[config.mk]
export PLATFORM = asap7
export DESIGN_NAME = icache_refill
export DESIGN_NICKNAME = d
export VERILOG_FILES = /design/src/rtl/icache_pkg.sv /design/src/rtl/icache_refill_timer.sv /design/src/rtl/icache_refill.sv
export SDC_FILE = /design/constraint.sdc
export NUM_CORES = 1
export LEC_CHECK = 0
export BUFFER_PORTS_ARGS = -buffer_cell BUFx3_ASAP7_75t_R
export CAP_MARGIN = 15
export CORE_MARGIN = 2
export CORE_UTILIZATION = 58
export CORNER = BC
export DETAILED_ROUTE_END_ITERATION = 6
export MAX_ROUTING_LAYER = M5
export PLACE_DENSITY = 0.88
export SLEW_MARGIN = 20
export SYNTH_ARGS = -nofsm -noshare
export SYNTH_HDL_FRONTEND = slang
export SYNTH_SLANG_ARGS = --single-unit
[constraint.sdc]
# times in ps, capacitances in fF
create_clock -name clk_i -period 459 [get_ports clk_i]
set_clock_uncertainty 10 [all_clocks]
set_input_delay 45.9 -clock clk_i [delete_from_list [all_inputs] [get_ports clk_i]]
set_output_delay 45.9 -clock clk_i [all_outputs]
set_load 10 [all_outputs]
[src/rtl/icache_pkg.sv]
// Shared types and constants for the instruction-cache refill controller.
package icache_pkg;

    localparam int ADDR_W_DEF = 32;
    localparam int DATA_W_DEF = 32;
    localparam int WORD_OFF_W = 2;

    typedef enum logic [2:0] {
        ST_IDLE   = 3'd0,
        ST_REQ    = 3'd1,
        ST_WAIT   = 3'd2,
        ST_FILL   = 3'd3,
        ST_REPLAY = 3'd4
    } state_e;

endpackage

[src/rtl/icache_refill_timer.sv]
// WAIT-state timer: synchronous clear, count enable, terminal flag at TIMEOUT.
module icache_refill_timer #(
    parameter int TIMEOUT = 255
) (
    input  logic clk_i,
    input  logic rst_ni,
    input  logic clr_i,
    input  logic en_i,
    output logic done_o
);

    localparam int CNT_W = $clog2(TIMEOUT + 1);

    logic [CNT_W-1:0] cnt_q;

    assign done_o = (cnt_q == CNT_W'(TIMEOUT));

    // NOTE: sequential state is only ever assigned with <= so every flop samples pre-edge values.
    always_ff @(posedge clk_i or negedge rst_ni) begin
        if (!rst_ni) begin
            cnt_q <= '0;
        end else if (clr_i) begin
            cnt_q <= '0;
        end else if (en_i && !done_o) begin
            cnt_q <= cnt_q + 1'b1;
        end
    end

endmodule

[src/rtl/icache_refill.sv]
// Instruction-cache miss handler: stalls the core, fetches the missing word, writes and replays it.
// Optional ICACHE_REFILL_PERF_EN adds saturating miss/stall counters.
module icache_refill
    import icache_pkg::*;
#(
    parameter int ADDR_W  = ADDR_W_DEF,
    parameter int DATA_W  = DATA_W_DEF,
    parameter int TIMEOUT = 255
) (
    input  logic              clk_i,
    input  logic              rst_ni,
    input  logic [ADDR_W-1:0] pc_i,
    input  logic              fetch_i,
    input  logic              hit_i,
    output logic              stall_o,
    output logic [ADDR_W-1:0] cache_addr_o,
    output logic              cache_we_o,
    output logic [DATA_W-1:0] cache_data_o,
    output logic              mem_req_o,
    output logic [ADDR_W-1:0] mem_addr_o,
    input  logic              mem_gnt_i,
    input  logic              mem_rvalid_i,
    input  logic [DATA_W-1:0] mem_rdata_i,
    output logic              timeout_o
`ifdef ICACHE_REFILL_PERF_EN
    ,
    output logic [31:0]       miss_cnt_o,
    output logic [31:0]       stall_cnt_o
`endif
);

    localparam logic [2:0] S_IDLE   = ST_IDLE;
    localparam logic [2:0] S_REQ    = ST_REQ;
    localparam logic [2:0] S_WAIT   = ST_WAIT;
    localparam logic [2:0] S_FILL   = ST_FILL;
    localparam logic [2:0] S_REPLAY = ST_REPLAY;

    logic [2:0]                   state_q, state_d;
    logic                         lookup_q;
    logic [ADDR_W-1:WORD_OFF_W]   pc_q;
    logic [ADDR_W-1:0]            miss_addr_q;
    logic [DATA_W-1:0]            data_q;
    logic                         in_idle, miss, capture;
    logic                         timer_clr, timer_en, timer_done;

    assign in_idle   = (state_q == S_IDLE);
    assign miss      = lookup_q & ~hit_i;
    assign stall_o   = ~in_idle | miss;
    assign timer_clr = (state_q == S_REQ) & mem_gnt_i;
    assign timer_en  = (state_q == S_WAIT);
    assign capture   = ((state_q == S_REQ) & mem_gnt_i & mem_rvalid_i)
                     | ((state_q == S_WAIT) & mem_rvalid_i);

    icache_refill_timer #(
        .TIMEOUT (TIMEOUT)
    ) u_timer (
        .clk_i  (clk_i),
        .rst_ni (rst_ni),
        .clr_i  (timer_clr),
        .en_i   (timer_en),
        .done_o (timer_done)
    );

    always_comb begin
        // NOTE: default assignment first so no path through the case can infer a latch.
        state_d = state_q;
        case (state_q)
            S_IDLE:   if (miss) state_d = S_REQ;
            S_REQ:    if (mem_gnt_i) state_d = mem_rvalid_i ? S_FILL : S_WAIT;
            S_WAIT: begin
                if (mem_rvalid_i)    state_d = S_FILL;
                else if (timer_done) state_d = S_REQ;
            end
            S_FILL:   state_d = S_REPLAY;
            S_REPLAY: state_d = S_IDLE;
            default:  state_d = S_IDLE;
        endcase
    end

    // pc_q freezes while stalled so a replay miss re-requests the original address.
    always_ff @(posedge clk_i or negedge rst_ni) begin
        if (!rst_ni) begin
            state_q     <= S_IDLE;
            lookup_q    <= 1'b0;
            pc_q        <= '0;
            miss_addr_q <= '0;
            data_q      <= '0;
        end else begin
            state_q  <= state_d;
            lookup_q <= (state_q == S_REPLAY) | (fetch_i & ~stall_o);
            if (!stall_o) pc_q <= pc_i[ADDR_W-1:WORD_OFF_W];
            if (in_idle && miss) miss_addr_q <= {pc_q, {WORD_OFF_W{1'b0}}};
            if (capture) data_q <= mem_rdata_i;
        end
    end

    assign cache_addr_o = in_idle ? pc_i : miss_addr_q;
    assign cache_we_o   = (state_q == S_FILL);
    assign cache_data_o = data_q;
    assign mem_req_o    = (state_q == S_REQ);
    assign mem_addr_o   = mem_req_o ? miss_addr_q : '0;
    assign timeout_o    = (state_q == S_WAIT) & timer_done & ~mem_rvalid_i;

`ifdef ICACHE_REFILL_PERF_EN
    always_ff @(posedge clk_i or negedge rst_ni) begin
        if (!rst_ni) begin
            miss_cnt_o  <= '0;
            stall_cnt_o <= '0;
        end else begin
            if (in_idle && miss && (miss_cnt_o != '1)) miss_cnt_o <= miss_cnt_o + 1'b1;
            if (stall_o && (stall_cnt_o != '1)) stall_cnt_o <= stall_cnt_o + 1'b1;
        end
    end
`endif

endmodule

==> metrics.txt, run 1 <==
Sequential cell area 39.42 um2; Worst R2R Setup Slack 153 ps; Reg2Reg Capture Point pc_q[6]$_DFFE_PN0N_; top-area cell type share of the netlist area 0.5038; P&R area growth vs syn 31.51%; Pwr Density 26140 nW/um2; area leader, netlist DFFASRHQNx1; die height 15.62 um; period utilisation layout 0.7900; maximum clock rate 2.758 GHz; vias in the first global route 5798; share of cells above drive strength 1 0.3737; CTS tree built; WL/cell 2.032 um; clk slew on worst S/H paths 21 ps; first-pass GRT wire length 2947 um; Cell Area, Synth 78.25 um2; initial core utilization 0.5971; Final GP Congestion 0.6057; clock sinks 104; leak pwr 50.02 nW; Worst IR Drop VDD 12.80 mV; Total Die Area 243.8 um2; #FFs+latches synth 104; drt initial violations 160; GRT Residual Overflow 0; WL M4 216 um; via count 6013; WS Path Type register to primary output; Top Layer Used M5; clock root cell BUFx4; Port-buffer cells 167; start point of the critical path state_q[1]$_DFFE_PN0P_; reg2reg start state_q[2]$_DFFE_PN0P_; Site Rows 42; Clock Tree Buf Depth 2; Setup crit end mem_req_o; Crit Path Max Fanout 16; Synth area leaders DFFASRHQNx1, NOR2x1, AO21x1, OAI22x1, AOI21x1; RSZ-0062 raised after global routing no; Skew-Pair Late Insertion Delay 50 ps; max_slew headroom 0.4738; setup_tns 0 ps; Slew @ Worst Pin 168.4 ps; Syn Inst Count 519; Core Util, Final 0.7853; CTS H-tree lvls 3; synthesized area per cell 0.1508 um2; Fin. Hold Viols 0; fillers 654; Hold Path Class input port to register; Req. time, crit path 403 ps; count of pins over their slew limit 0; DP HPWL 1398 um; Total GRT Usage 0.1214; sequential share of the synthesized area 0.5038; post-CTS resize count 0; total of max-cap violations 0; Ant. Diodes 0; CP Launch Type register; Crit. End Element primary output; I/O pin count 170; WL M3 943 um; pin count of the biggest net entering global routing 46; FF-to-FF path depth 5; critical path arrival 307 ps; Routed WL 1867 um; CTS Buf Count 9; Routed Antenna Nets 0; DRT Pass-1 Iters 3; # DRC 0; core footprint 131.0 um2; Final Net Count 900; M2 Routed Length 581 um; Vias/cell 6.543; status completed; footprint of the multi-input gates 32.37 um2; Tmin final 362.6 ps; Chip Width 15.62 um; final setup fails 0; post-synthesis cell type count 28; yosys warns 1
-- where the power goes --
part           internal (W)  total [W]  switching [W]  leakage, nW
clock network     0.0000727   0.000184       0.000111         1.24
registers          0.000561   0.000716       0.000155         12.1
logic              0.000598    0.00179        0.00119         36.6
-- worst min path at each step --
stage               slack [ps]                          from                           end  cells past startpoint
CTS                          1                        rst_ni  cache_data_o[23]$_DFFE_PN0P_                      2
finish                       4                     mem_gnt_i        state_q[0]$_DFFE_PN0P_                      3
global route                 3                     mem_gnt_i        state_q[0]$_DFFE_PN0P_                      3
global placement            28  cache_data_o[23]$_DFFE_PN0P_  cache_data_o[23]$_DFFE_PN0P_                      1
floorplan                   19                        rst_ni   cache_data_o[0]$_DFFE_PN0P_                      0
detailed placement          29  cache_data_o[22]$_DFFE_PN0P_  cache_data_o[22]$_DFFE_PN0P_                      1
-- state kept, by name (all words and copies together) (netlist names) --
name and count:
lookup_q 1, pc_q 30, state_q 3, miss_addr_q 30
cache_data_o 32, u_timer.cnt_q 8
-- per-stage QoR --
stage                     hold slack (ps)  power (W)  worst slack (ps)  cells  cell area [um2]
after floorplan                     19.00   0.002141             232.8    623            82.80
after global placement              28.36   0.002480             163.9    836            95.69
after detailed placement            28.68   0.002506             157.1    840            96.68
after CTS                           1.348   0.002696             99.55    918            102.8
after global routing                2.551   0.002766             85.12    919            102.9
final                               4.464   0.002690             96.38    919            102.9
-- critical path, cell delays in order, from the launching register on --
cell and delay (ps):
DFFASRHQNx1 59, INVx1 28, OR3x1 68, BUFx3 45
INVx1 18, BUFx3 24
-- area by class of cell --
class / count / share of cell area
clock buffers: 12 / 0.01261
multi-input cells: 329 / 0.3145
inverters: 43 / 0.01884
well taps: 84 / 0.02380
repair buffers: 237 / 0.1988
flip-flops and latches: 104 / 0.3831
clock inverters: 4 / 0.003259
tie cells: 106 / 0.04506
-- logic make-up after synthesis --
group,after synthesis,share of synthesized area
AOI/OAI and AO/OA,143,0.2035
buffers and inverters,84,0.08161
DFF,104,0.5038
other,2,0.001118
and+or+nand+nor,186,0.2100
-- synth_stat cells --
| master | n |
|---|---|
| OR3x1 | 5 |
| AO21x2 | 10 |
| OA21x2 | 6 |
| AO21x1 | 52 |
| INVx1 | 42 |
| AOI21x1 | 34 |
| DFFASRHQNx1 | 104 |
| NOR2x1 | 92 |
| OR5x1 | 2 |
| OR2x2 | 1 |
| NAND2x1 | 35 |
| TIELOx1 | 1 |
| OAI22x1 | 31 |
| OA211x2 | 3 |
| OR4x1 | 6 |
| AND4x1 | 1 |
| AND2x2 | 36 |
| TIEHIx1 | 1 |
| OAI21x1 | 4 |
| BUFx6f | 9 |
| BUFx2 | 25 |
| BUFx3 | 3 |
| BUFx12f | 4 |
| OA22x2 | 1 |
| INVx5 | 1 |
| AND3x1 | 8 |
| AOI211x1 | 1 |
| AO32x1 | 1 |
-- layout by cell type (no fill, tap or decap), types with 10 or more instances in the layout --
| master | Yosys | final |
|---|---|---|
| AND2x2 | 36 | 36 |
| AO21x1 | 52 | 52 |
| AO21x2 | 10 | 10 |
| AOI21x1 | 34 | 34 |
| BUFx2 | 25 | 65 |
| BUFx3 | 3 | 170 |
| DFFASRHQNx1 | 104 | 104 |
| INVx1 | 42 | 42 |
| NAND2x1 | 35 | 35 |
| NOR2x1 | 92 | 92 |
| OAI22x1 | 31 | 31 |
| TIEHIx1 | 1 | 104 |
-- what timing repair did --
action	4_1_cts	5_1_grt
setup buffers	0	0
hold buffers	62	1
endpoints found under the hold margin	88	4
-- layer usage --
metal  track usage  vias up
M5         0.03964        0
M1               -     2204
M3          0.1970      471
M6               -        0
M2          0.1846     3207
M7               -        -
M4         0.03292      131
(Power assumes the default switching activity.)
==> inputs of run 2 (changes only) <==
--- a/config.mk
+++ b/config.mk
@@ -5,14 +5,15 @@
 export SDC_FILE = /design/constraint.sdc
 export NUM_CORES = 1
 export LEC_CHECK = 0
+export ABC_AREA = 1
 export BUFFER_PORTS_ARGS = -buffer_cell BUFx3_ASAP7_75t_R
 export CAP_MARGIN = 15
 export CORE_MARGIN = 2
-export CORE_UTILIZATION = 58
+export CORE_UTILIZATION = 49
 export CORNER = BC
 export DETAILED_ROUTE_END_ITERATION = 6
 export MAX_ROUTING_LAYER = M5
-export PLACE_DENSITY = 0.88
+export PLACE_DENSITY = 0.78
 export SLEW_MARGIN = 20
 export SYNTH_ARGS = -nofsm -noshare
 export SYNTH_HDL_FRONTEND = slang
==> constraint.sdc (replaced) <==
# times in ps, capacitances in fF
create_clock -name clk_i -period 290 [get_ports clk_i]
set_clock_uncertainty 10 [all_clocks]
set_input_delay 29 -clock clk_i [delete_from_list [all_inputs] [get_ports clk_i]]
set_output_delay 29 -clock clk_i [all_outputs]
set_load 10 [all_outputs]
==> metrics.txt, run 2 <==
initial core utilization 0.5049 (was 0.5971); Req. time, crit path 251 ps (was 403 ps); Critical Path Slowest Stage Cell DFFASRHQNx1 (was OR3x1); maximum clock rate 3.526 GHz; share of cells above drive strength 1 0.4256 (was 0.3737); final std cells w/o fill 1064 (was 919); final setup fails 0 (unchanged); Skew-Pair Late Insertion Delay 50 ps (about the same); Routed WL 2056 um (was 1867 um); # DRC 0 (unchanged); status completed (unchanged); critical path arrival 245 ps (was 307 ps); CTS tree built (unchanged); Routed Antenna Nets 0 (unchanged); CP dominant cell by count BUFx3; Ant. Diodes 0 (unchanged); hold_ws 4.057 ps (was 4.464 ps); Post-Place Cells 909 (was 840); max_slew headroom 0.4714 (was 0.4738); CTS Buf Count 9 (unchanged); first-pass GRT wire length 3279 um (was 2947 um); DP HPWL 1460 um (was 1398 um); Chip Width 17.26 um (was 15.62 um); Syn Inst Count 568 (was 519); FFs w/ async S/R, synth 1.000 (unchanged); cell with the most instances after synthesis NOR2x1 (was DFFASRHQNx1); pin count of the biggest net entering global routing 105 (was 46); Pwr Density 37320 nW/um2 (was 26140 nW/um2); Tmin final 283.6 ps; top-area cell type share of the netlist area 0.4573 (was 0.5038); Worst IR Drop VDD 10.26 mV (was 12.80 mV); Final Net Count 1033 (was 900); main flop type after synthesis DFFASRHQNx1 (unchanged); total of max-cap violations 0 (unchanged); drt initial violations 177 (was 160); GRT Residual Overflow 0 (unchanged); Largest stage delay, worst path 46 ps (was 68 ps); WL/cell 1.932 um (was 2.032 um); DP Area 105.9 um2 (was 96.68 um2); most common cell after layout, fill and taps aside BUFx3 (unchanged); sequential share of the synthesized area 0.4573 (was 0.5038); Largest register FFs 32 (unchanged); Synth area leaders DFFASRHQNx1, NOR2x1, NAND2x2, AO21x1, NAND3x1 (was DFFASRHQNx1, NOR2x1, AO21x1, OAI22x1, AOI21x1); Crit Path Max Fanout 30 (was 16); via count 6433 (was 6013); Total GRT Usage 0.1091 (was 0.1214); I/O pin count 170 (unchanged); Port-buffer cells 167 (unchanged); Site Rows 48 (was 42); Synth top cells by count NOR2x1, DFFASRHQNx1, AO21x1, NAND2x2, INVx1 (was DFFASRHQNx1, NOR2x1, AO21x1, INVx1, AND2x2); clock root cell BUFx4 (unchanged); yosys warns 1 (unchanged); CP cell instances BUFx3, BUFx3, NAND3x2, BUFx6f, NOR2x1, BUFx3 (was INVx1, OR3x1, BUFx3, INVx1, BUFx3); final instance area 118.3 um2 (was 102.9 um2); most frequent cells in the layout BUFx3, BUFx2, NOR2x1, DFFASRHQNx1, TIEHIx1 (was BUFx3, DFFASRHQNx1, TIEHIx1, NOR2x1, BUFx2); FF-to-FF path depth 7 (was 5); period utilisation layout 0.9779; synthesized area per cell 0.1518 um2 (was 0.1508 um2); fillers 783 (was 654); leak pwr 59.70 nW (was 50.02 nW); DRT Pass-1 Iters 4 (was 3); Crit. End Element primary output (unchanged); #FFs+latches synth 104 (unchanged); Hold Path Class input port to register (unchanged); CP Launch Type register (unchanged); count of pins over their slew limit 0 (unchanged); area leader, netlist DFFASRHQNx1 (unchanged); Final GP Congestion 0.6035 (was 0.6057); Fin. Hold Viols 0 (unchanged); clk slew on worst S/H paths 22 ps (was 21 ps); Slew @ Worst Pin 169.1 ps (was 168.4 ps); die height 17.26 um (was 15.62 um); Total Die Area 298.0 um2 (was 243.8 um2); WS Path Type register to primary output (unchanged); post-synthesis cell type count 24 (was 28); Clock Tree Buf Depth 2 (unchanged); WHS Path Cells 4 (was 3); vias in the first global route 6387 (was 5798); Cell Area, Synth 86.21 um2 (was 78.25 um2); P&R area growth vs syn 37.27% (was 31.51%); Vias/cell 6.046 (was 6.543); clock sinks 104 (unchanged); core footprint 170.8 um2 (was 131.0 um2); CTS H-tree lvls 3 (unchanged)
run 2: where the power goes:
part | leakage (nW) | total (W) | internal, W | switching [W]
combinational | 46.3 | 0.00299 | 0.000997 | 0.00199
sequential | 11.8 | 0.00109 | 0.000882 | 0.000207
clock | 1.63 | 0.000339 | 0.000158 | 0.000180
total | 59.7 | 0.00442 | 0.00204 | 0.00238
run 2: metal layers:
layer	vias to the layer above	track usage	wire length [um]
M7	-	-	0
M6	0	-	0
M5	0	0.03561	125
M4	108	0.02767	192
M3	398	0.1771	1054
M2	3448	0.1677	684
M1	2479	-	-
run 2: stage by stage:
stage	power (W)	util	setup TNS (ps)	worst slack (ps)
after CTS	0.004403	0.6890	0	3.694
after floorplan	0.003446	-	0	64.32
after global placement	0.003981	0.6204	0	52.72
after global routing	0.004541	0.6931	-5.692	-2.690
final	0.004417	0.6931	0	6.403
after detailed placement	0.004024	0.6204	0	48.80
run 2: path summary, 6_finish.rpt:
check                                               endpoint                   start  slack (ps)
worst min register to register   miss_addr_q[16]$_DFFE_PN0P_    pc_q[16]$_DFFE_PN0N_          26
worst max-delay path                          mem_addr_o[15]  state_q[1]$_DFFE_PN0P_           6
worst max register to register  cache_data_o[29]$_DFFE_PN0P_  state_q[0]$_DFFE_PN0P_          32
worst min-delay path                     pc_q[7]$_DFFE_PN0N_                 pc_i[7]           4
max in group asynchronous               pc_q[27]$_DFFE_PN0N_                  rst_ni         201
min in group asynchronous               pc_q[19]$_DFFE_PN0N_                  rst_ni          18
run 2: area by class of cell:
type / count / area [um2] / share of cell area
clock buffers: 13 / 1.735 / 0.01466
clock inverters: 3 / 0.2479 / 0.002094
inverters: 50 / 2.274 / 0.01922
multi-input cells: 371 / 40.65 / 0.3435
flip-flops and latches: 104 / 39.42 / 0.3331
well taps: 96 / 2.799 / 0.02365
tie cells: 106 / 4.636 / 0.03918
repair buffers: 321 / 26.58 / 0.2246
run 2: worst max-delay path: cells and delay by family (launching register included):
family	cells	cell delay, ps
flops	1	46
simple gates	2	36
buf+inv	4	84
run 2: timing repair:
item,CTS,global route
endpoints found under the setup margin,57,47
setup buffers,3,5
pin swaps,0,1
hold buffers,129,2
endpoints found under the hold margin,98,7
resized for setup,3,4
run 2: cells by family after synthesis:
group,Yosys count,synth area share
compound gates,139,0.1573
xor+xnor,3,0.005581
buf+inv,91,0.07154
flops,104,0.4573
other cells,2,0.001015
simple gates,229,0.3073
==> inputs of run 3 (changes only) <==
--- a/config.mk
+++ b/config.mk
@@ -6,8 +6,8 @@
 export NUM_CORES = 1
 export LEC_CHECK = 0
 export ABC_AREA = 1
-export BUFFER_PORTS_ARGS = -buffer_cell BUFx3_ASAP7_75t_R
-export CAP_MARGIN = 15
+export BUFFER_PORTS_ARGS = -buffer_cell BUFx4_ASAP7_75t_R
+export CAP_MARGIN = 20
 export CORE_MARGIN = 2
 export CORE_UTILIZATION = 49
 export CORNER = BC
==> constraint.sdc (replaced) <==
# times in ps, capacitances in fF
create_clock -name clk_i -period 230 [get_ports clk_i]
set_clock_uncertainty 10 [all_clocks]
set_input_delay 23 -clock clk_i [delete_from_list [all_inputs] [get_ports clk_i]]
set_output_delay 23 -clock clk_i [all_outputs]
set_load 10 [all_outputs]
==> metrics.txt, run 3 (synthesis gave the netlist of run 2 again) <==
status complete, but fails checks (was completed); failing checks negative setup slack; M3 Usage GRT 0.1826 (was 0.1771); Clock Tree Buf Depth 2 (unchanged); total of max-cap violations 0 (unchanged); M2 Routed Length 721 um (was 684 um); reg2reg start state_q[0]$_DFFE_PN0P_ (unchanged); RSZ-0062 raised after global routing yes; leak pwr 72.46 nW (was 59.70 nW); I/O pin count 170 (unchanged); Largest stage delay, worst path 49 ps (was 46 ps); # DRC 0 (unchanged); first-pass GRT wire length 3355 um (was 3279 um); CTS tree built (unchanged); hold_sp hit_i (was pc_i[7]); Req. time, crit path 197 ps (was 251 ps); FF-to-FF path depth 11 (was 7); drt initial violations 167 (was 177); WHS Path Cells 4 (unchanged); M4 Resource Use GR 0.03209 (was 0.02767); Largest register FFs 32 (unchanged); final setup fails 95 (was 0); Hold EP miss_addr_q[15]$_DFFE_PN0P_ (was pc_q[7]$_DFFE_PN0N_); WL/cell 2.065 um (was 1.932 um); CTS H-tree lvls 3 (unchanged); GRT Residual Overflow 0 (unchanged); DRT Pass-1 Iters 3 (was 4); Worst IR Drop VDD 12.19 mV (was 10.26 mV); share of cells above drive strength 1 0.4635 (was 0.4256); Site Rows 48 (unchanged); period utilisation layout 1.082; WL M4 243 um (was 192 um); CP cell instances NAND3x1, INVx3, BUFx12f, NOR2x1, AO21x1, BUFx6f (was BUFx3, BUFx3, NAND3x2, BUFx6f, NOR2x1, BUFx3); clock root cell BUFx4 (unchanged); Worst R2R Setup Slack -13 ps (was 32 ps); count of pins over their slew limit 0 (unchanged); Skew-Pair Late Insertion Delay 50 ps (about the same); clock sinks 104 (unchanged); Crit. End Element primary output (unchanged); Vias/cell 6.142 (was 6.046); Pwr Total 0.006228 W (was 0.004417 W); Tmin final 249.0 ps; Hold Path Class input port to register (unchanged); DP Area 109.1 um2 (was 105.9 um2); WL M3 1203 um (was 1054 um); Port-buffer cells 167 (unchanged); Fin. Hold Viols 0 (unchanged); Ant. Diodes 0 (unchanged); critical path arrival 216 ps (was 245 ps); CTS Buf Count 9 (unchanged); CP Launch Type register (unchanged); Routed WL 2265 um (was 2056 um); Chip Width 17.26 um (unchanged); Reg2Reg Capture Point cache_data_o[15]$_DFFE_PN0P_ (was cache_data_o[29]$_DFFE_PN0P_); most common cell after layout, fill and taps aside BUFx2 (was BUFx3); final instance area 129.5 um2 (was 118.3 um2); WS Path Type register to primary output (unchanged); Final GP Congestion 0.6089 (was 0.6035); Routed Antenna Nets 0 (unchanged); P&R area growth vs syn 50.18% (was 37.27%); max_slew headroom 0.5253 (was 0.4714); via count 6738 (was 6433); die height 17.26 um (unchanged); Slew @ Worst Pin 151.9 ps (was 169.1 ps); Final Net Count 1066 (was 1033); Pwr Density 48110 nW/um2 (was 37320 nW/um2); GR Util M2 0.1769 (was 0.1677); Critical Path Slowest Stage Cell DFFASRHQNx1 (unchanged); pin count of the biggest net entering global routing 44 (was 105); fillers 714 (was 783); core footprint 170.8 um2 (unchanged); Core Util, Final 0.7582 (was 0.6931); DP HPWL 1528 um (was 1460 um); maximum clock rate 4.017 GHz; final worst slack -18.97 ps (was 6.403 ps); vias in the first global route 6399 (was 6387); gr busiest metal M3 (unchanged); initial core utilization 0.5049 (unchanged); clk slew on worst S/H paths 23 ps (was 22 ps); Total GRT Usage 0.1122 (was 0.1091); Crit Path Max Fanout 32 (was 30); Total Die Area 298.0 um2 (unchanged); most frequent cells in the layout BUFx2, BUFx4, DFFASRHQNx1, TIEHIx1, NOR2x1 (was BUFx3, BUFx2, NOR2x1, DFFASRHQNx1, TIEHIx1)
[run 3: cell types whose count changed in the layout (fill, tap and decap cells not counted), sizes merged]
cell	delta
BUF	+35
INV	-2
[run 3: worst max-delay path, delay by kind of cell (launching register included)]
family,cells,cell delay [ps]
buffers and inverters,3,55
AOI/OAI and AO/OA,1,16
and+or+nand+nor,2,33
DFF,1,49
[run 3: repair_timing]
item / in CTS / in global routing
setup buffers: 7 / 20
resized for setup: 84 / 106
pin swaps: 3 / 16
endpoints found under the setup margin: 65 / 98
hold endpoints to repair: 110 / 0
hold buffers: 133 / 0
gates cloned: 2 / 4
[run 3: layout make-up]
type,instances,area (um2),share of cell area
Clock buffer,15,1.823,0.01408
Clock inverter,1,0.08748,0.0006757
Inverter,50,2.347,0.01813
Multi-Input combinational cell,371,41.58,0.3212
Sequential cell,104,39.42,0.3045
Tap cell,96,2.799,0.02162
Tie cell,106,4.636,0.03581
Timing Repair Buffer,354,36.77,0.2840
[run 3: how the worst max path moves through the flow]
stage	slack (ps)	from	cells after the start	to
finish	-19	state_q[1]$_DFFE_PN0P_	6	cache_addr_o[13]
global route	-24	state_q[1]$_DFFE_PN0P_	6	cache_addr_o[23]
CTS	-14	state_q[1]$_DFFE_PN0P_	5	mem_addr_o[27]
detailed placement	7	state_q[0]$_DFFE_PN0P_	6	cache_addr_o[18]
global placement	11	state_q[0]$_DFFE_PN0P_	6	cache_addr_o[18]
floorplan	10	state_q[1]$_DFFE_PN0P_	7	cache_addr_o[10]
[run 3: stage by stage]
stage / setup WS (ps) / TNS [ps] / hold slack, ps / cells
after floorplan: 10.32 / 0 / -3.904 / 672
after global placement: 10.66 / 0 / 28.50 / 916
after CTS: -13.54 / -659.1 / 0.4471 / 1073
after global routing: -24.22 / -1605 / 1.313 / 1097
final: -18.97 / -981.0 / 2.009 / 1097
after detailed placement: 7.229 / 0 / 27.57 / 916
[run 3: metal layers]
layer / vias to the layer above / part of all wire
M3: 451 / 0.53
M5: 0 / 0.042
M6: 0 / 0
M2: 3637 / 0.32
M1: 2545 / -
M4: 105 / 0.11
M7: - / 0
[run 3: power by group]
part	total, W	switching, W	internal (W)	leakage, nW
logic	0.00443	0.00267	0.00176	59.1
registers	0.00139	0.000280	0.00111	11.8
clock network	0.000411	0.000216	0.000195	1.52
